--- src/rtl/ps2_keyboard_rx.sv ---
// Receive-only PS/2 device-to-host decoder: synchronise, de-glitch and frame-check PS/2 traffic,
// then hand each good scan-code byte to the consumer over a valid/ready handshake.
module ps2_keyboard_rx #(
  parameter int FILTER_LEN     = 8,
  parameter int TIMEOUT_CYCLES = 10000
) (
  input  logic       clk,
  input  logic       rst_n,
  input  logic       ps2_clk,
  input  logic       ps2_dat,
  output logic [7:0] rx_data,
  output logic       rx_valid,
  input  logic       rx_ready,
  output logic       parity_err,
  output logic       frame_err,
  output logic       overrun,
  output logic       busy
);

  localparam int FW = $clog2(FILTER_LEN + 1);
  localparam int TW = $clog2(TIMEOUT_CYCLES + 1);
  localparam logic [FW-1:0] FILT_LAST = FW'(FILTER_LEN - 1);
  localparam logic [FW-1:0] FILT_MAX  = FW'(FILTER_LEN);
  localparam logic [TW-1:0] TO_LAST   = TW'(TIMEOUT_CYCLES - 1);
  localparam logic [TW-1:0] TO_MAX    = TW'(TIMEOUT_CYCLES);

  typedef enum logic [1:0] {IDLE, DATA, PARITY, STOP} state_t;

  logic          clk_s1_q, clk_s2_q, dat_s1_q, dat_s2_q;
  logic          filt_clk_q, fall_q;
  logic [FW-1:0] filt_cnt_q;

  state_t        state_q, state_d;
  logic [3:0]    bit_cnt_q, bit_cnt_d;
  logic [7:0]    shreg_q, shreg_d;
  logic          par_q, par_d;
  logic [TW-1:0] to_cnt_q, to_cnt_d;
  logic          good_q, good_d, perr_pend_q, perr_d, ferr_pend_q, ferr_d;

  logic [7:0]    rx_data_q;
  logic          rx_valid_q, parity_err_q, frame_err_q, overrun_q;

  always_ff @(posedge clk or negedge rst_n) begin
    if (!rst_n) begin
      clk_s1_q <= 1'b1;
      clk_s2_q <= 1'b1;
      dat_s1_q <= 1'b1;
      dat_s2_q <= 1'b1;
    end else begin
      clk_s1_q <= ps2_clk;
      clk_s2_q <= clk_s1_q;
      dat_s1_q <= ps2_dat;
      dat_s2_q <= dat_s1_q;
    end
  end

  // filt_clk only follows the synced clock after FILTER_LEN consecutive differing samples
  always_ff @(posedge clk or negedge rst_n) begin
    if (!rst_n) begin
      filt_clk_q <= 1'b1;
      filt_cnt_q <= '0;
      fall_q     <= 1'b0;
    end else begin
      fall_q <= 1'b0;
      if (clk_s2_q != filt_clk_q) begin
        if (filt_cnt_q == FILT_LAST) begin
          filt_clk_q <= clk_s2_q;
          filt_cnt_q <= '0;
          fall_q     <= ~clk_s2_q;
        end else if (filt_cnt_q != FILT_MAX) begin
          filt_cnt_q <= filt_cnt_q + FW'(1);
        end
      end else begin
        filt_cnt_q <= '0;
      end
    end
  end

  always_ff @(posedge clk or negedge rst_n) begin
    if (!rst_n) begin
      state_q     <= IDLE;
      bit_cnt_q   <= '0;
      shreg_q     <= '0;
      par_q       <= 1'b0;
      to_cnt_q    <= '0;
      good_q      <= 1'b0;
      perr_pend_q <= 1'b0;
      ferr_pend_q <= 1'b0;
    end else begin
      state_q     <= state_d;
      bit_cnt_q   <= bit_cnt_d;
      shreg_q     <= shreg_d;
      par_q       <= par_d;
      to_cnt_q    <= to_cnt_d;
      good_q      <= good_d;
      perr_pend_q <= perr_d;
      ferr_pend_q <= ferr_d;
    end
  end

  always_comb begin
    state_d   = state_q;
    bit_cnt_d = bit_cnt_q;
    shreg_d   = shreg_q;
    par_d     = par_q;
    to_cnt_d  = to_cnt_q;
    good_d    = 1'b0;
    perr_d    = 1'b0;
    ferr_d    = 1'b0;

    if (state_q == IDLE || fall_q) begin
      to_cnt_d = '0;
    end else if (to_cnt_q != TO_MAX) begin
      to_cnt_d = to_cnt_q + TW'(1);
    end

    // a stalled frame is abandoned even if a fall lands in the same cycle
    if (state_q != IDLE && to_cnt_q == TO_LAST) begin
      state_d = IDLE;
      ferr_d  = 1'b1;
    end else if (fall_q) begin
      case (state_q)
        IDLE: begin
          if (!dat_s2_q) begin
            state_d   = DATA;
            bit_cnt_d = '0;
          end else begin
            ferr_d = 1'b1;
          end
        end
        DATA: begin
          shreg_d = {dat_s2_q, shreg_q[7:1]};
          if (bit_cnt_q == 4'd7) begin
            state_d = PARITY;
          end else begin
            bit_cnt_d = bit_cnt_q + 4'd1;
          end
        end
        PARITY: begin
          par_d   = dat_s2_q;
          state_d = STOP;
        end
        STOP: begin
          state_d = IDLE;
          if (!dat_s2_q) begin
            ferr_d = 1'b1;
          end else if (^{shreg_q, par_q} == 1'b0) begin
            perr_d = 1'b1;
          end else begin
            good_d = 1'b1;
          end
        end
        default: state_d = IDLE;
      endcase
    end
  end

  // delivery stage: error pulses are delayed one cycle so they align with rx_valid rising
  always_ff @(posedge clk or negedge rst_n) begin
    if (!rst_n) begin
      rx_data_q    <= 8'h00;
      rx_valid_q   <= 1'b0;
      parity_err_q <= 1'b0;
      frame_err_q  <= 1'b0;
      overrun_q    <= 1'b0;
    end else begin
      parity_err_q <= perr_pend_q;
      frame_err_q  <= ferr_pend_q;
      overrun_q    <= 1'b0;
      if (good_q) begin
        if (!rx_valid_q || rx_ready) begin
          rx_data_q  <= shreg_q;
          rx_valid_q <= 1'b1;
        end else begin
          overrun_q <= 1'b1;
        end
      end else if (rx_valid_q && rx_ready) begin
        rx_valid_q <= 1'b0;
      end
    end
  end

  assign rx_data    = rx_data_q;
  assign rx_valid   = rx_valid_q;
  assign parity_err = parity_err_q;
  assign frame_err  = frame_err_q;
  assign overrun    = overrun_q;
  assign busy       = (state_q != IDLE);

endmodule

--- config.mk ---
export PLATFORM = asap7
export DESIGN_NAME = ps2_keyboard_rx
export DESIGN_NICKNAME = d
export VERILOG_FILES = /design/src/rtl/ps2_keyboard_rx.sv
export SDC_FILE = /design/constraint.sdc
export NUM_CORES = 1
export LEC_CHECK = 0
export BUFFER_PORTS_ARGS = -buffer_cell BUFx2_ASAP7_75t_R
export CAP_MARGIN = 20
export CORE_MARGIN = 1
export CORE_UTILIZATION = 56
export CORNER = BC
export DETAILED_ROUTE_END_ITERATION = 7
export GPL_ROUTABILITY_DRIVEN = 0
export GPL_TIMING_DRIVEN = 0
export PLACE_DENSITY = 0.84
export RECOVER_POWER = 100
export SYNTH_ARGS = -nofsm -noshare
export SYNTH_HDL_FRONTEND = slang
export SYNTH_SLANG_ARGS = --single-unit
--- constraint.sdc ---
# times in ps, capacitances in fF
create_clock -name clk -period 410 [get_ports clk]
set_input_delay 82 -clock clk [delete_from_list [all_inputs] [get_ports clk]]
set_output_delay 82 -clock clk [all_outputs]
set_load 2 [all_outputs]
--- asap7_excerpts/config.mk ---
# Excerpt of asap7/config.mk
# The design's config.mk overrides what is set with ?=.
export DONT_USE_CELLS          = *x1p*_ASAP7* *xp*_ASAP7*
export DONT_USE_CELLS          += SDF* ICG*
export IO_PLACER_H             ?= M4
export IO_PLACER_V             ?= M5
export PLACE_DENSITY ?= 0.60
export MIN_ROUTING_LAYER       ?= M2
export MIN_CLK_ROUTING_LAYER   ?= M4
export MAX_ROUTING_LAYER       ?= M7
--- asap7_excerpts/tech.lef ---
# Excerpt of asap7/lef/asap7_tech_1x_201209.lef
LAYER M2
  TYPE ROUTING ;
  DIRECTION HORIZONTAL ;
  WIDTH 0.018 ;
  PITCH 0.045 0.036 ;
END M2
LAYER M3
  TYPE ROUTING ;
  DIRECTION VERTICAL ;
  PITCH 0.036 ;
  WIDTH 0.018 ;
END M3
LAYER M4
  TYPE ROUTING ;
  DIRECTION HORIZONTAL ;
  PITCH 0.048 ;
  WIDTH 0.024 ;
END M4
LAYER M5
  TYPE ROUTING ;
  DIRECTION VERTICAL ;
  PITCH 0.048 ;
  WIDTH 0.024 ;
END M5
LAYER M6
  TYPE ROUTING ;
  DIRECTION HORIZONTAL ;
  PITCH 0.064 ;
  WIDTH 0.032 ;
END M6
LAYER M7
  TYPE ROUTING ;
  DIRECTION VERTICAL ;
  PITCH 0.064 ;
  WIDTH 0.032 ;
  TYPE ROUTING ;
  DIRECTION VERTICAL ;
END M7
# Excerpt of asap7/lef/asap7sc7p5t_28_R_1x_220121a.lef
SITE asap7sc7p5t
  CLASS CORE ;
  SIZE 0.054 BY 0.270 ;
END asap7sc7p5t
--- asap7_excerpts/setRC.tcl ---
# Excerpt of asap7/setRC.tcl
# Resistance in kohm and capacitance in fF, per um of wire. Final timing uses extracted values instead.
set_layer_rc -layer M2 -resistance 4.62311E-02 -capacitance 1.84542E-01
set_layer_rc -layer M3 -resistance 3.63251E-02 -capacitance 1.53955E-01
set_layer_rc -layer M4 -resistance 2.03083E-02 -capacitance 1.89434E-01
set_layer_rc -layer M5 -resistance 1.93005E-02 -capacitance 1.71593E-01
set_layer_rc -layer M6 -resistance 1.18619E-02 -capacitance 1.76146E-01
set_layer_rc -layer M7 -resistance 1.25311E-02 -capacitance 1.47030E-01
set_wire_rc -signal -resistance 3.23151E-02 -capacitance 1.73323E-01
set_wire_rc -clock -resistance 5.13971E-02 -capacitance 1.44549E-01
--- asap7_excerpts/cells.lib ---
/* An excerpt, not the whole library; the values are those that the flow read. It holds, for a
   selection of cell families, the type with the most instances after synthesis of the first run.
   Some cells of the worst setup path after layout of the first run are included. Some of that
   path's arcs have their delay table, in full. Further tables are examples, with their first few
   index points only. All files have the units and conditions of the first. Other cells, attributes
   and tables are omitted. */
/* asap7/lib/NLDM/asap7sc7p5t_INVBUF_RVT_FF_nldm_220122.lib.gz */
library (asap7sc7p5t_INVBUF_RVT_FF_nldm_211120) {
  delay_model : table_lookup;
  capacitive_load_unit (1,ff);
  leakage_power_unit : "1pW";
  time_unit : "1ps";
  voltage_unit : "1V";
  nom_temperature : 0;
  nom_voltage : 0.77;
  operating_conditions (PVT_0P77V_0C) {
    process : 1;
    temperature : 0;
    voltage : 0.77;
  }
  lu_table_template (delay_template_7x7_x1) {
    variable_1 : input_net_transition;
    variable_2 : total_output_net_capacitance;
  }
  cell (BUFx2_ASAP7_75t_R) {
    area : 0.0729;
    pin (Y) {
      direction : output;
      function : "A";
      timing () {
        related_pin : "A";
        timing_sense : positive_unate;
        timing_type : combinational;
        cell_fall (delay_template_7x7_x1) {
          index_1 ("5, 10, 20, 40, 80, 160, 320");
          index_2 ("1.44, 2.88, 5.76, 11.52, 23.04, 46.08, 92.16");
          values ( \
            "13.3951, 15.6055, 19.421, 26.363, 39.8217, 66.6058, 120.096", \
            "15.033, 17.2451, 21.0313, 27.9712, 41.4448, 68.2199, 121.71", \
            "18.1586, 20.3794, 24.1683, 31.066, 44.5322, 71.325, 124.821", \
            "22.9131, 25.2633, 29.1814, 36.1697, 49.6531, 76.4239, 129.922", \
            "29.5341, 32.0679, 36.0939, 43.2757, 56.7233, 83.4518, 136.725", \
            "38.7051, 41.5085, 45.8997, 53.2235, 66.7106, 93.3994, 146.873", \
            "51.8613, 55.0698, 59.9474, 67.7138, 81.4166, 108.192, 161.789" \
          );
        }
      }
    }
    pin (A) {
      direction : input;
      capacitance : 0.577042;
    }
  }
  cell (INVx1_ASAP7_75t_R) {
    area : 0.04374;
    leakage_power () {
      value : 32.6162;
    }
    pin (Y) {
      direction : output;
      function : "!A";
    }
    pin (A) {
      direction : input;
      capacitance : 0.683716;
    }
  }
}
/* asap7/lib/NLDM/asap7sc7p5t_SIMPLE_RVT_FF_nldm_211120.lib.gz */
library (asap7sc7p5t_SIMPLE_RVT_FF_nldm_250407) {
  lu_table_template (delay_template_7x7) {
    variable_1 : input_net_transition;
    variable_2 : total_output_net_capacitance;
  }
  cell (AND2x2_ASAP7_75t_R) {
    area : 0.08748;
    cell_leakage_power : 91.3895;
    leakage_power () {
      value : 91.3895;
    }
    pin (Y) {
      direction : output;
      function : "(A * B)";
    }
    pin (A) {
      direction : input;
      capacitance : 0.565527;
    }
    pin (B) {
      direction : input;
      capacitance : 0.577011;
    }
  }
  cell (AND3x1_ASAP7_75t_R) {
    area : 0.08748;
    pin (Y) {
      direction : output;
      function : "(A * B * C)";
      timing () {
        related_pin : "B";
        timing_sense : positive_unate;
        timing_type : combinational;
        cell_rise (delay_template_7x7) {
          index_1 ("5, 10, 20, 40, 80, 160, 320");
          index_2 ("0.72, 1.44, 2.88, 5.76, 11.52, 23.04, 46.08");
          values ( \
            "16.7725, 19.377, 23.8259, 31.8249, 47.072, 77.2787, 137.556", \
            "17.7186, 20.3156, 24.7689, 32.771, 48.0234, 78.2219, 138.515", \
            "19.5793, 22.1907, 26.653, 34.652, 49.9277, 80.1295, 140.418", \
            "22.2795, 24.9614, 29.5257, 37.6974, 53.023, 83.2383, 143.532", \
            "26.2325, 28.9676, 33.5729, 41.7565, 57.2065, 87.5833, 147.897", \
            "31.7725, 34.6854, 39.4779, 47.7063, 63.1082, 93.4879, 153.993", \
            "39.2848, 42.629, 47.7858, 56.3258, 71.9671, 102.407, 162.912" \
          );
        }
      }
    }
    pin (A) {
      direction : input;
      capacitance : 0.653322;
    }
    pin (B) {
      direction : input;
      capacitance : 0.612447;
    }
    pin (C) {
      direction : input;
      capacitance : 0.645417;
    }
  }
  cell (OR4x1_ASAP7_75t_R) {
    area : 0.10206;
    pin (Y) {
      direction : output;
      function : "(A) + (B) + (C) + (D)";
      timing () {
        related_pin : "A";
        timing_sense : positive_unate;
        timing_type : combinational;
        cell_fall (delay_template_7x7) {
          index_1 ("5, 10, 20, 40, 80, 160, 320");
          index_2 ("0.72, 1.44, 2.88, 5.76, 11.52, 23.04, 46.08");
          values ( \
            "21.6998, 24.5747, 29.284, 37.2037, 51.3206, 78.2612, 131.569", \
            "22.7491, 25.6279, 30.3266, 38.2458, 52.3677, 79.3021, 132.608", \
            "25.4538, 28.3186, 33.0125, 40.9382, 55.0602, 81.9959, 135.314", \
            "30.3312, 33.297, 38.0753, 46.0905, 60.2347, 87.1943, 140.498", \
            "37.6556, 40.5978, 45.3613, 53.4889, 67.9403, 95.1434, 148.431", \
            "48.9856, 52.0806, 56.9736, 65.1252, 79.5009, 106.748, 160.398", \
            "67.2928, 70.6477, 75.931, 84.2752, 98.6505, 125.812, 179.486" \
          );
        }
      }
    }
    pin (A) {
      direction : input;
      capacitance : 0.65693;
    }
    pin (B) {
      direction : input;
      capacitance : 0.613645;
    }
    pin (C) {
      direction : input;
      capacitance : 0.612334;
    }
    pin (D) {
      direction : input;
      capacitance : 0.630443;
    }
  }
}
/* asap7/lib/NLDM/asap7sc7p5t_SEQ_RVT_FF_nldm_220123.lib */
library (asap7sc7p5t_SEQ_RVT_FF_nldm_220123) {
  power_lut_template (passive_power_template_7x1) {
    variable_1 : input_transition_time;
  }
  cell (DFFASRHQNx1_ASAP7_75t_R) {
    area : 0.37908;
    leakage_power () {
      value : 190.671;
    }
    pin (QN) {
      direction : output;
      function : "IQN";
    }
    pin (CLK) {
      direction : input;
      capacitance : 0.503152;
      internal_power () {
        when : "(!D * !RESETN * !SETN * !QN)";
        rise_power (passive_power_template_7x1) {
          index_1 ("5, 10, 20");
          values ( \
            "0.3345, 0.32966, 0.324972" \
          );
        }
      }
    }
    pin (D) {
      direction : input;
      capacitance : 0.623429;
    }
    pin (RESETN) {
      direction : input;
      capacitance : 0.802909;
    }
    pin (SETN) {
      direction : input;
      capacitance : 1.16446;
    }
    ff (IQN,IQNN) {
      clear : "!SETN";
      clocked_on : "CLK";
      next_state : "!D";
      preset : "!RESETN";
    }
  }
}
# ---- After elaboration in Yosys (flattened, before gate mapping)
# Cells that the tools add are included.
dict set report classes {
  mux 35
  n_addsub 3
  n_reduce_logical 19
  n_eq_ne 15
  bitwise 2
}
# operator count
set ops {}
lappend ops {{two-way mux 14 bit} 2}
lappend ops {{two-way mux 1 bit} 21}
lappend ops {{two-way mux 4 bit} 5}
lappend ops {{adder 14 x 1 -> 14 bit, second input constant} 1}
lappend ops {{equality test 14 bit, second input constant} 1}
lappend ops {{inequality test 14 bit, second input constant} 1}
lappend ops {{nonzero test 2 bit} 5}
lappend ops {{AND reduction 3 bit} 3}
lappend ops {{XOR reduction 9 bit} 1}
lappend ops {{adder 4 x 1 -> 4 bit, second input constant} 2}
lappend ops {{equality test 4 x 3 -> 1 bit, second input constant} 2}
lappend ops {{two-way mux 2 bit} 4}
lappend ops {{one-hot mux 2 bit (4 select lines)} 1}
lappend ops {{one-hot mux 4 bit (2 select lines)} 1}
lappend ops {{AND reduction 2 bit} 3}
lappend ops {{AND reduction 5 bit} 1}
lappend ops {{equality test 2 bit, second input constant} 2}
lappend ops {{inequality test 2 bit, second input constant} 2}
lappend ops {{inequality test 4 bit, second input constant} 1}
lappend ops {{inequality test 3 x 1 -> 1 bit, second input constant} 1}
lappend ops {{inequality test 3 x 2 -> 1 bit, second input constant} 1}
lappend ops {{inequality test 3 bit, second input constant} 1}
lappend ops {{equality test 2 x 1 -> 1 bit, second input constant} 1}
lappend ops {{logical AND 1 bit} 2}
lappend ops {{other kinds (7)} 9}
dict set report totals {
  register_bits 54
  in_bits 5
  output_inout_bits 13
  wordCells 94
}

# ---- Depth between registers and ports, before layout
# Gate-level depths: netlist of the first run.
dict set report depth {
  ltp_word 6
  ltp_mapped 6
  depth_no_buf 5
}

# ---- Worst setup path before layout of the first run
# No wires, ideal clock.
dict set report synth_timing {
  kind {flip-flop to flip-flop}
  start {register to_cnt_q[0]}
  end {register to_cnt_q[13]}
  t_arrival_ps 181.3
  path_buffers 1
  path_stages_with_launch 7
  path_slack_ps 214.1
  setup_ps 14.6
  required_time_ps 395.4
  period_less_slack_ps 195.9
  cell_sequence {DFFASRHQNx1 OR4x1 BUFx6f OR3x2 OR3x2 XNOR2x1 AND2x4}
}
dict set report synth_between {
  elab_chain_cells 3
  elab_cells_between_ends 5
  classes_between {add/sub (1); eq/ne (1); mux (2); reduce/logical (1)}
}
# element line_no
set synth_rtl {}
lappend synth_rtl {{start, declared} 37} ;# logic [TW-1:0] to_cnt_q, to_cnt_d;
lappend synth_rtl {{start signal, assigned} 94} ;# to_cnt_q <= to_cnt_d;
lappend synth_rtl {{adder 14 x 1 -> 14 bit} 114} ;# to_cnt_d = to_cnt_q + TW'(1);
lappend synth_rtl {{two-way mux 14 bit} 113} ;# end else if (to_cnt_q != TO_MAX) begin
lappend synth_rtl {{two-way mux 14 bit} 111} ;# if (state_q == IDLE || fall_q) begin
# Several ways; a longest one is shown, not always the timed one. The select of a mux whose other input is x is not followed.
# A chain may end at the register's enable or synchronous reset.

# ---- Worst setup path after layout of the first run
dict set report layout_timing {
  start {register to_cnt_q[0]}
  end {register shreg_q[0]}
}
dict set report layout_between {
  elab_chain_cells 4
}
# element line_no
set layout_rtl {}
lappend layout_rtl {{equality test 14 bit} 118} ;# if (state_q != IDLE && to_cnt_q == TO_LAST) begin
lappend layout_rtl {{logical AND 1 bit} 118}
lappend layout_rtl {{inverter 1 bit (no source line)} n/a}
lappend layout_rtl {{AND reduction 3 bit (no source line)} n/a}
lappend layout_rtl {{end signal, assigned} 92} ;# shreg_q <= shreg_d;
lappend layout_rtl {{end, declared} 35} ;# logic [7:0] shreg_q, shreg_d;
# Every way passes these cells.

# ---- Use of the excerpt's cells after synthesis of the first run
# cell_type count area_um2
set synth_cell_usage {}
lappend synth_cell_usage {DFFASRHQNx1 54 20.470}
lappend synth_cell_usage {INVx1 32 1.400}
lappend synth_cell_usage {AND2x2 17 1.487}
lappend synth_cell_usage {AND3x1 14 1.225}
lappend synth_cell_usage {OR4x1 7 0.714}
lappend synth_cell_usage {BUFx2 5 0.364}
lappend synth_cell_usage {{other types (32)} 111 12.772}
lappend synth_cell_usage {{all cells} 240 38.433}

# ---- Slew, load and delay along the final worst setup path of the first run
# With extracted wires. A load is pins plus wire; the timer also models wire resistance, so a delay can differ from the table's value at that load.
dict set report layout_path_start {
  kind {flip-flop to flip-flop}
  launch_clock_arrival_ps 42.9
}
# cell_type arc edge_in_out wire_delay_in_ps input_transition_ps fanout load_cap_fF cell_delay_ps
set layout_path_arcs {}
lappend layout_path_arcs {DFFASRHQNx1 {CLK -> QN} {rise -> fall} 0.0 35.0 6 5.50 62.7}
lappend layout_path_arcs {OR4x1 {A -> Y} {fall -> fall} 0.2 40.8 1 0.72 30.4}
lappend layout_path_arcs {BUFx2 {A -> Y} {fall -> fall} 0.1 10.3 7 6.33 21.5}
lappend layout_path_arcs {NOR2x1 {B -> Y} {fall -> rise} 0.6 19.7 3 3.55 17.9}
lappend layout_path_arcs {AND3x1 {B -> Y} {rise -> rise} 0.4 26.1 7 6.23 36.6}
lappend layout_path_arcs {NOR2x1 {A -> Y} {rise -> fall} 0.1 42.2 7 8.36 36.4}
lappend layout_path_arcs {AOI21x1 {A2 -> Y} {fall -> rise} 0.3 51.9 1 0.87 14.9}
dict set report layout_path_end {
  t_arrival_ps 265.1
  required_time_ps 438.4
  path_slack_ps 173.3
}

==> reports/metrics.yaml, run 1 <==
synth:
  yosys.area.top_type_share_pct: 53.26
  yosysWarnings: 1
  avgSynthCellArea_um2: 0.1601
  synth_cell_type_count: 38
  syn_inst: 240
  ys_top_cells_by_area: "DFFASRHQNx1, AND2x2, OA21x2, INVx1, NAND2x1"
  synth_seq_cells: 54
  seq_area_frac_synth_pct: 53.26
  synth_area_leader_cell: "DFFASRHQNx1"
  syn-cell-area_um2: 38.43
sta:
  hold_ws_ps: 31.46
  min_period_ps: 236.7
  tns_ps: 0
  fin_skew_ps: 4.237
  drv_slew: 0
  setup_violations: 0
  max_freq_mhz: 4224
  worstMarginPinSlew_ps: 183.9
  slew_headroom_pct: 42.54
  rsz0062_at_grt: "false"
  finalHoldViolCount: 0
  period_share_pct: 57.74
floorplanning:
  std_cell_rows: 30
  fp.dieH_um: 10.28
  io_pins: 18
  die_width_um: 10.28
  start_util_pct: 57.81
  die_area_um2: 105.8
  coreArea_um2: 66.48
route:
  viasPerCell: 5.979
  num_vias: 2260
  top_layer_used: "M5"
  initialDrtViolationCount: 47
  dr_wl_m4_um: 34
  dr_wl_m3_um: 280
  wire_per_inst_um: 1.397
  finalWirelength_um: 528
  dr.pass1.iters: 3
  drt-m2-wl_um: 206
  drtAntennaViolNets: 0
  drc: 0
pwr:
  switching_share_pct: 35.64
  vdd_drop_max_mv: 1.909
  power_density_nw_per_um2: 5730
  leakage_nw: 20.45
  p_switching_w: 0.00008938
  clkPwrFrac_pct: 33.7
  p_int_w: 0.0001614
  comb_power_share_pct: 13.4
  seqPwrFrac_pct: 52.8
clock_tree:
  holdBufCountCts: 0
  cts_tree: "built"
  cts-root-buf: "BUFx2"
  insertion_delay_ps: 43
  cts_buffer_depth: 2
  cts-resized-gates: 0
  htreeDepth: 2
  cts_num_sinks: 54
  cts_buffers: 5
  clk_pin_slew_worst_paths_ps: 35
  cts_setup_buffers: 0
global_routing:
  grt_overflow: 0
  globalRouteTotalUtil_pct: 6.378
  grt_pass1_wl_um: 912
  grt_max_degree: 55
  grt_pass1_vias: 2081
critical_path:
  startpoint_type: "flip-flop"
  crit_path_end_kind: "flip-flop"
  r2r_start: "to_cnt_q[0]"
  worstPathArrival_ps: 265
  worst_r2r_path_depth: 6
  required_ps: 438
  cp_max_fo: 7
  r2r-end: "shreg_q[0]"
  r2r_slack_ps: 173
  worst-setup-path-type: "reg -> reg"
final_layout:
  antenna_cells: 0
  area_delta_synth_final_pct: 13.88
  fin_util_pct: 65.83
  nets: 322
  layout-drive-gt1-share_pct: 28.30
hold_path:
  worstHoldPathCells: 1
  min-delay-start: "perr_pend_q"
  hp-class: "reg -> reg"
  min_to: "parity_err"
placed_design:
  dpl.hpwl_um: 389.8
  portBuffers: 17
run_status:
  status: "completed"
run:
  maxCapViolCount: 0
[per-layer routing]
| metal | GRT usage [%] | vias to the layer above |
|---|---|---|
| M7 | 0 | - |
| M6 | 0 | 0 |
| M5 | 1.519 | 0 |
| M4 | 1.796 | 8 |
| M3 | 13.78 | 91 |
| M2 | 13.89 | 1272 |
| M1 | - | 889 |
[cells by family (layout without fill, tap and decap cells)]
group | count (synthesis) | in the layout | synth area share (%)
DFF | 54 | 54 | 53.26
other | 1 | 54 | 0.1138
xor gates and xnor gates | 15 | 15 | 6.297
buffers and inverters | 40 | 65 | 5.425
AOI/OAI and AO/OA | 40 | 40 | 11.68
and+or+nand+nor | 90 | 90 | 23.22
[worst max-delay path by stage]
stage           startpoint            to  slack [ps]  depth (start not counted)
6_report       to_cnt_q[0]    shreg_q[0]         173                          6
5_1_grt        to_cnt_q[0]    shreg_q[0]         166                          6
4_1_cts         state_q[0]          busy         186                          3
3_5_place_dp      rx_ready    rx_data[7]         203                          6
3_3_place_gp      rx_ready    rx_data[7]         205                          6
2_1_floorplan  to_cnt_q[0]  to_cnt_q[13]         214                          6
[placed cells by master (no fill, tap or decap), types with 2 or more instances in the layout]
| cell | n |
|---|---|
| DFFASRHQNx1 | 54 |
| TIEHIx1 | 54 |
| INVx1 | 33 |
| BUFx2 | 30 |
| NAND2x1 | 17 |
| AND2x2 | 17 |
| AND3x1 | 15 |
| OA21x2 | 14 |
| AOI21x1 | 10 |
| OR3x1 | 9 |
| XNOR2x2 | 8 |
| OR4x1 | 7 |
| NOR2x1 | 7 |
| OAI21x1 | 7 |
| XOR2x2 | 6 |
| AND4x1 | 5 |
| OA211x2 | 4 |
| AO21x1 | 3 |
| OR3x2 | 2 |
| AND5x1 | 2 |
[critical path, cell delays in order (launching register included)]
cell and delay [ps]:
DFFASRHQNx1 63, OR4x1 30, BUFx2 22, NOR2x1 18, AND3x1 37, NOR2x1 36
AOI21x1 15
[metrics by stage]
| stage | setup slack [ps] | instances | total power, W | instance area (um2) |
|---|---|---|---|---|
| floorplan | 214.1 | 293 | 0.0001625 | 40.75 |
| global placement | 204.6 | 370 | 0.0001691 | 43.74 |
| detailed placement | 203.3 | 370 | 0.0001701 | 43.74 |
| CTS | 185.8 | 378 | 0.0002526 | 44.34 |
| global route | 166.2 | 378 | 0.0002604 | 43.77 |
| finish | 173.3 | 378 | 0.0002508 | 43.77 |
[Yosys cell counts]
cell,n
BUFx6f,1
NOR3x1,1
AO31x2,1
AND2x2,17
OR3x1,8
OAI21x1,7
OR2x4,1
OR5x1,1
OR3x2,3
AOI21x1,10
OA21x2,14
AND4x1,5
AND3x1,14
AND5x1,2
OR3x4,1
AND4x2,1
AO21x1,3
DFFASRHQNx1,54
TIEHIx1,1
BUFx2,5
NOR2x1,5
OR4x1,7
AND3x4,1
NAND3x2,1
XNOR2x1,1
OA211x2,4
XOR2x2,6
NAND2x1,16
INVx2,1
OR2x2,1
XNOR2x2,8
NAND2x2,1
INVx1,32
AND3x2,1
AND2x4,1
BUFx4f,1
AO32x1,1
NOR2x2,2
[power groups by stage]
stage          Combinational (W)  Sequential (W)  Clock (W)
4_1_cts                0.0000338        0.000132  0.0000863
2_1_floorplan          0.0000274        0.000135          0
5_1_grt                0.0000356        0.000133  0.0000916
3_5_place_dp           0.0000341        0.000136          0
6_report               0.0000337        0.000133  0.0000846
3_3_place_gp           0.0000332        0.000136          0
[state kept, by name, summed over array words and instances (netlist names)]
register and cells:
filt_cnt_q 4, filt_clk_q 1, good_q 1, overrun 1, state_q 2, dat_s2_q 1
dat_s1_q 1, clk_s2_q 1, fall_q 1, rx_valid 1, parity_err 1, shreg_q 8
clk_s1_q 1, to_cnt_q 14, perr_pend_q 1, bit_cnt_q 4, frame_err 1, rx_data 8
ferr_pend_q 1, par_q 1
[area by class of cell]
class | count | area (um2)
clock buffers | 6 | 0.4374
fillers | 346 | 22.72
well taps | 60 | 1.750
tie cells | 54 | 2.362
multi-input cells | 145 | 15.40
clock inverters | 2 | 0.1604
flip-flops and latches | 54 | 20.47
plain buffers | 7 | 0.5103
inverters | 33 | 1.443
repair buffers | 17 | 1.239
(Power assumes the default switching activity.)
==> inputs of run 2 (changes only) <==
clock period = 230 ps   (was 410 ps; I/O delays follow)
==> run 2 against run 1 <==
Against the previous run:
- final cell count is 0.53% higher
- routed wire length is 0.19% higher
- hold slack worse by 24 ps
- cell area is 0.87% higher
- first-iteration DRC count is 13% lower
- largest cell class unchanged
- highest routed layer unchanged
==> reports/metrics.yaml, run 2 (same netlist as run 1, synthesis figures left out) <==
route:
  dr_wl_m3_um: 281  # was 280 um
  initialDrtViolationCount: 41  # was 47
  drtAntennaViolNets: 0  # unchanged
  dr.pass1.iters: 3  # unchanged
  wire_per_inst_um: 1.392  # was 1.397 um
  num_vias: 2246  # was 2260
  drc: 0  # unchanged
  finalWirelength_um: 529  # was 528 um
  viasPerCell: 5.911  # was 5.979
  drt-m2-wl_um: 205  # was 206 um
  dr_wl_m4_um: 35  # was 34 um
sta:
  fin_skew_ps: 4.098  # was 4.237 ps
  drv_slew: 0  # unchanged
  period_share_pct: 93.05  # was 57.74%
  rsz0062_at_grt: "false"  # unchanged
  finalHoldViolCount: 0  # unchanged
  slew_headroom_pct: 44.05  # was 42.54%
  setup_violations: 0  # unchanged
  tns_ps: 0  # unchanged
  max_freq_mhz: 4673  # was 4224 MHz
  worstMarginPinSlew_ps: 179.0  # was 183.9 ps
  min_period_ps: 214.0  # was 236.7 ps
final_layout:
  regMostFlops: "to_cnt_q"  # unchanged
  layout-drive-gt1-share_pct: 29.69  # was 28.30%
  fillerInstances: 341  # was 346
  seqCellArea_um2: 20.47  # unchanged
  antenna_cells: 0  # unchanged
  area_delta_synth_final_pct: 14.87  # was 13.88%
  largest_reg_flops: 14  # unchanged
  nets: 324  # was 322
  fin_util_pct: 66.40  # was 65.83%
  layout.cells.non_filler: 380  # was 378
  final_cell_mix: "DFFASRHQNx1, TIEHIx1, INVx1"  # unchanged
  multi_input_area_um2: 15.63  # was 15.40 um2
clock_tree:
  cts-resized-gates: 0  # unchanged
  htreeDepth: 2  # unchanged
  cts_num_sinks: 54  # unchanged
  cts_tree: "built"  # unchanged
  cts_buffers: 5  # unchanged
  cts_buffer_depth: 2  # unchanged
  insertion_delay_ps: 43  # about the same
  clk_pin_slew_worst_paths_ps: 34  # was 35 ps
  cts-root-buf: "BUFx2"  # unchanged
floorplanning:
  std_cell_rows: 30  # unchanged
  io_pins: 18  # unchanged
  fp.dieH_um: 10.28  # unchanged
  die_area_um2: 105.8  # unchanged
  die_width_um: 10.28  # unchanged
  coreArea_um2: 66.48  # unchanged
  start_util_pct: 57.81  # unchanged
placed_design:
  dpl.hpwl_um: 389.8  # unchanged
  portBuffers: 17  # unchanged
  placedCellCount: 370  # unchanged
critical_path:
  cp_slowest_cell: "DFFASRHQNx1"  # unchanged
  crit_buf_inv: 1  # unchanged
  critPathMaxStageDelay_ps: 60  # was 63 ps
  cp_max_fo: 7  # unchanged
  cp-startpoint: "to_cnt_q[1]"  # was to_cnt_q[0]
  cp_cell_sequence: "OR4x1 -> BUFx2 -> OR3x1 -> OR3x2 -> XNOR2x1 -> AND2x4"  # was OR4x1 -> BUFx2 -> NOR2x1 -> AND3x1 -> NOR2x1 -> AOI21x1
  crit_family: "simple AND/OR/NAND/NOR gates"  # unchanged
  startpoint_type: "flip-flop"  # unchanged
  r2r_start: "to_cnt_q[1]"  # was to_cnt_q[0]
  worst-setup-path-type: "reg -> reg"  # unchanged
  required_ps: 261  # was 438 ps
  crit_path_end_kind: "flip-flop"  # unchanged
  worstPathArrival_ps: 245  # was 265 ps
global_routing:
  grt_max_degree: 55  # unchanged
  grt_pass1_vias: 2086  # was 2081
  globalRouteTotalUtil_pct: 6.391  # was 6.378%
  grt_pass1_wl_um: 915  # was 912 um
  grt_overflow: 0  # unchanged
run_status:
  status: "completed"  # unchanged
run:
  maxCapViolCount: 0  # unchanged
hold_path:
  hp-class: "in -> reg"  # was reg -> reg
  min-delay-start: "rx_ready"  # was perr_pend_q
pwr:
  vdd_drop_max_mv: 3.410  # was 1.909 mV
  power_density_nw_per_um2: 10150  # was 5730 nW/um2
  leakage_nw: 20.68  # was 20.45 nW
run 2: metal layers:
layer | share of wire [%] | GRT usage, %
M5 | 1.3 | 1.519
M3 | 53 | 13.84
M7 | 0 | 0
M6 | 0 | 0
M4 | 6.6 | 1.759
M2 | 39 | 13.93
run 2: what timing repair did:
action,4_1_cts,5_1_grt
endpoints found under the hold margin,2,0
setup buffers,0,0
hold buffers,2,0
run 2: cell type report:
type                    instances  area share [%]
plain buffers                   7           1.156
clock buffers                   6          0.9908
clock inverters                 2          0.3633
inverters                      33           3.269
multi-input cells             145           35.40
flip-flops and latches         54           46.37
well taps                      60           3.963
tie cells                      54           5.350
repair buffers                 19           3.137
run 2: worst paths after layout:
kind / slack (ps) / endpoint / cells after the start
worst max-delay path: 16 / to_cnt_q[13] / 6
worst min-delay path: 7 / rx_valid / 2
worst max register to register: 16 / to_cnt_q[13] / 6
worst min register to register: 31 / parity_err / 1
max in group asynchronous: 131 / clk_s1_q / 1
min in group asynchronous: 31 / parity_err / 1
run 2: power by group:
part | switching, W | total (W) | internal (W)
logic | 0.0000319 | 0.0000608 | 0.0000288
clock network | 0.000110 | 0.000151 | 0.0000410
registers | 0.0000179 | 0.000236 | 0.000218
total | 0.000160 | 0.000448 | 0.000288
run 2: metrics by stage:
| step | area, um2 | power (W) | setup WS [ps] | hold slack [ps] |
|---|---|---|---|---|
| 2_1_floorplan | 40.75 | 0.0002897 | 34.13 | 20.21 |
| 3_3_place_gp | 43.74 | 0.0003014 | 29.29 | 30.89 |
| 3_5_place_dp | 43.74 | 0.0003032 | 25.88 | 31.66 |
| 4_1_cts | 44.48 | 0.0004509 | 23.60 | 7.048 |
| 5_1_grt | 44.15 | 0.0004650 | 9.737 | 4.785 |
| 6_report | 44.15 | 0.0004481 | 15.98 | 7.244 |
==> inputs of run 3 (changes only) <==
--- a/config.mk
+++ b/config.mk
@@ -9,4 +9,6 @@
 export CAP_MARGIN = 20
+export CELL_PAD_IN_SITES_DETAIL_PLACEMENT = 1
+export CELL_PAD_IN_SITES_GLOBAL_PLACEMENT = 1
 export CORE_MARGIN = 1
-export CORE_UTILIZATION = 56
+export CORE_UTILIZATION = 50
 export CORNER = BC
@@ -15,3 +17,3 @@
 export GPL_TIMING_DRIVEN = 0
-export PLACE_DENSITY = 0.84
+export PLACE_DENSITY = 0.89
 export RECOVER_POWER = 100
==> constraint.sdc (replaced) <==
# times in ps, capacitances in fF
create_clock -name clk -period 230 [get_ports clk]
set_input_delay 0 -clock clk [delete_from_list [all_inputs] [get_ports clk]]
set_output_delay 0 -clock clk [all_outputs]
set_load 2 [all_outputs]
==> run 3 against run 2 <==
Against the previous run:
- combinational power is 7.9% higher
- sequential cell count did not move
- hold slack got worse by 6.7 ps
- sequential power is essentially flat
- cell area up 2.8%
- global-route usage grew 0.62 points
- fmax shrank 0.62%
- routed wire length grew 16%
- total power is 10% higher
- final cell count is 4.2% higher
- sequential share of layout area is 1.3 points lower
- via count rose by 5.4%
==> reports/metrics.yaml, run 3 (same netlist as run 1, synthesis figures left out) <==
sta:
  worst_slack_ps: 14.66  # was 15.98 ps
  tns_ps: 0  # unchanged
  fin_skew_ps: 4.122  # was 4.098 ps
  setup_violations: 0  # unchanged
  drv_slew: 0  # unchanged
  period_share_pct: 93.63  # was 93.05%
  worstMarginPinSlew_ps: 181.6  # was 179.0 ps
  min_period_ps: 215.3  # was 214.0 ps
  rsz0062_at_grt: "false"  # unchanged
  finalHoldViolCount: 0  # unchanged
  slew_headroom_pct: 43.27  # was 44.05%
  hold_ws_ps: 0.5786  # was 7.244 ps
  max_freq_mhz: 4644  # was 4673 MHz
pwr:
  total_power_w: 0.0004935  # was 0.0004481 W
  clkPwrFrac_pct: 38.8  # was 33.7%
  leakage_nw: 21.49  # was 20.68 nW
  p_switching_w: 0.0001585  # was 0.0001599 W
  comb_power_share_pct: 13.3  # was 13.6%
  switching_share_pct: 32.13  # was 35.68%
  seqPwrFrac_pct: 47.9  # was 52.7%
  p_int_w: 0.0003349  # was 0.0002882 W
  vdd_drop_max_mv: 4.054  # was 3.410 mV
  power_density_nw_per_um2: 10870  # was 10150 nW/um2
critical_path:
  r2r_slack_ps: 15  # was 16 ps
  cp_max_fo: 7  # unchanged
  worstPathArrival_ps: 248  # was 245 ps
  r2r-end: "to_cnt_q[13]"  # unchanged
  worst_r2r_path_depth: 6  # unchanged
  crit_family: "simple AND/OR/NAND/NOR gates"  # unchanged
  crit_path_end_kind: "flip-flop"  # unchanged
  critPathMaxStageDelay_ps: 63  # was 60 ps
  required_ps: 262  # was 261 ps
  startpoint_type: "flip-flop"  # unchanged
  cp_cell_sequence: "OR4x1 -> BUFx2 -> OR3x1 -> OR3x2 -> XNOR2x1 -> AND2x4"  # unchanged
  crit_buf_inv: 1  # unchanged
  worst-setup-path-type: "reg -> reg"  # unchanged
  r2r_start: "to_cnt_q[0]"  # was to_cnt_q[1]
  cp_slowest_cell: "DFFASRHQNx1"  # unchanged
route:
  top_layer_used: "M5"  # unchanged
  drtAntennaViolNets: 0  # unchanged
  dr.pass1.iters: 3  # unchanged
  wire_per_inst_um: 1.545  # was 1.392 um
  drt-m2-wl_um: 228  # was 205 um
  drc: 0  # unchanged
  dr_wl_m4_um: 36  # was 35 um
  num_vias: 2367  # was 2246
  finalWirelength_um: 612  # was 529 um
  viasPerCell: 5.977  # was 5.911
  initialDrtViolationCount: 45  # was 41
  dr_wl_m3_um: 339  # was 281 um
global_routing:
  grt_pass1_vias: 2290  # was 2086
  globalRouteTotalUtil_pct: 7.010  # was 6.391%
  grt_max_degree: 55  # unchanged
  grt_overflow: 0  # unchanged
  grt_pass1_wl_um: 1044  # was 915 um
floorplanning:
  start_util_pct: 51.16  # was 57.81%
  io_pins: 18  # unchanged
  fp.dieH_um: 10.77  # was 10.28 um
  std_cell_rows: 32  # was 30
  die_area_um2: 115.9  # was 105.8 um2
  die_width_um: 10.77  # was 10.28 um
  coreArea_um2: 75.12  # was 66.48 um2
final_layout:
  layout-drive-gt1-share_pct: 32.23  # was 29.69%
  seqCellArea_um2: 20.47  # unchanged
  nets: 336  # was 324
  fillerInstances: 552  # was 341
  regMostFlops: "to_cnt_q"  # unchanged
  antenna_cells: 0  # unchanged
  largest_reg_flops: 14  # unchanged
  multi_input_area_um2: 15.63  # unchanged
  final_cell_mix: "DFFASRHQNx1, TIEHIx1, BUFx2"  # was DFFASRHQNx1, TIEHIx1, INVx1
  area_delta_synth_final_pct: 18.10  # was 14.87%
clock_tree:
  cts_buffers: 5  # unchanged
  insertion_delay_ps: 42  # was 43 ps
  cts_tree: "built"  # unchanged
  cts-root-buf: "BUFx2"  # unchanged
  cts-resized-gates: 0  # unchanged
  cts_setup_buffers: 0  # unchanged
  htreeDepth: 2  # unchanged
  cts_num_sinks: 54  # unchanged
  cts_buffer_depth: 2  # unchanged
  clk_pin_slew_worst_paths_ps: 34  # about the same
run:
  maxCapViolCount: 0  # unchanged
placed_design:
  dpl.hpwl_um: 436.8  # was 389.8 um
  portBuffers: 17  # unchanged
  post-place-ws_ps: 25.95  # was 25.88 ps
run_status:
  status: "completed"  # unchanged
hold_path:
  hp-class: "in -> async"  # was in -> reg
run 3: metrics by stage:
step	instance area, um2	utilization, %	cells
6_report	45.39	60.42	396
5_1_grt	45.39	60.42	396
3_3_place_gp	43.86	58.39	374
3_5_place_dp	43.86	58.39	374
4_1_cts	45.72	60.87	396
2_1_floorplan	40.75	-	293
run 3: metal layers:
metal	GRT usage, %	up-vias
M5	1.416	0
M4	2.009	8
M7	0	-
M2	14.91	1365
M3	15.65	77
M1	-	917
M6	0	0
run 3: power groups by stage:
| stage | Clock [W] | Sequential (W) | Combinational (W) |
|---|---|---|---|
| 2_1_floorplan | 0 | 0.000241 | 0.0000488 |
| 4_1_cts | 0.000194 | 0.000236 | 0.0000657 |
| 3_5_place_dp | 0 | 0.000243 | 0.0000610 |
| 5_1_grt | 0.000203 | 0.000238 | 0.0000689 |
| 3_3_place_gp | 0 | 0.000242 | 0.0000596 |
| 6_report | 0.000192 | 0.000236 | 0.0000656 |
run 3: how the worst max path moves through the flow:
stage / cells past startpoint / endpoint / startpoint
2_1_floorplan: 6 / to_cnt_q[13] / to_cnt_q[0]
3_3_place_gp: 6 / to_cnt_q[13] / to_cnt_q[0]
3_5_place_dp: 6 / to_cnt_q[13] / to_cnt_q[0]
4_1_cts: 6 / to_cnt_q[7] / to_cnt_q[0]
5_1_grt: 6 / to_cnt_q[13] / to_cnt_q[0]
6_report: 6 / to_cnt_q[13] / to_cnt_q[0]
run 3: layout make-up:
type	count	area share, %
plain buffers	7	1.124
clock buffers	8	1.863
inverters	33	3.180
multi-input cells	145	34.44
flip-flops and latches	54	45.10
well taps	64	4.112
tie cells	54	5.204
repair buffers	31	4.979
run 3: what timing repair did:
action	CTS	global route
hold buffers	14	0
setup endpoints to repair	0	0
endpoints found under the hold margin	53	0
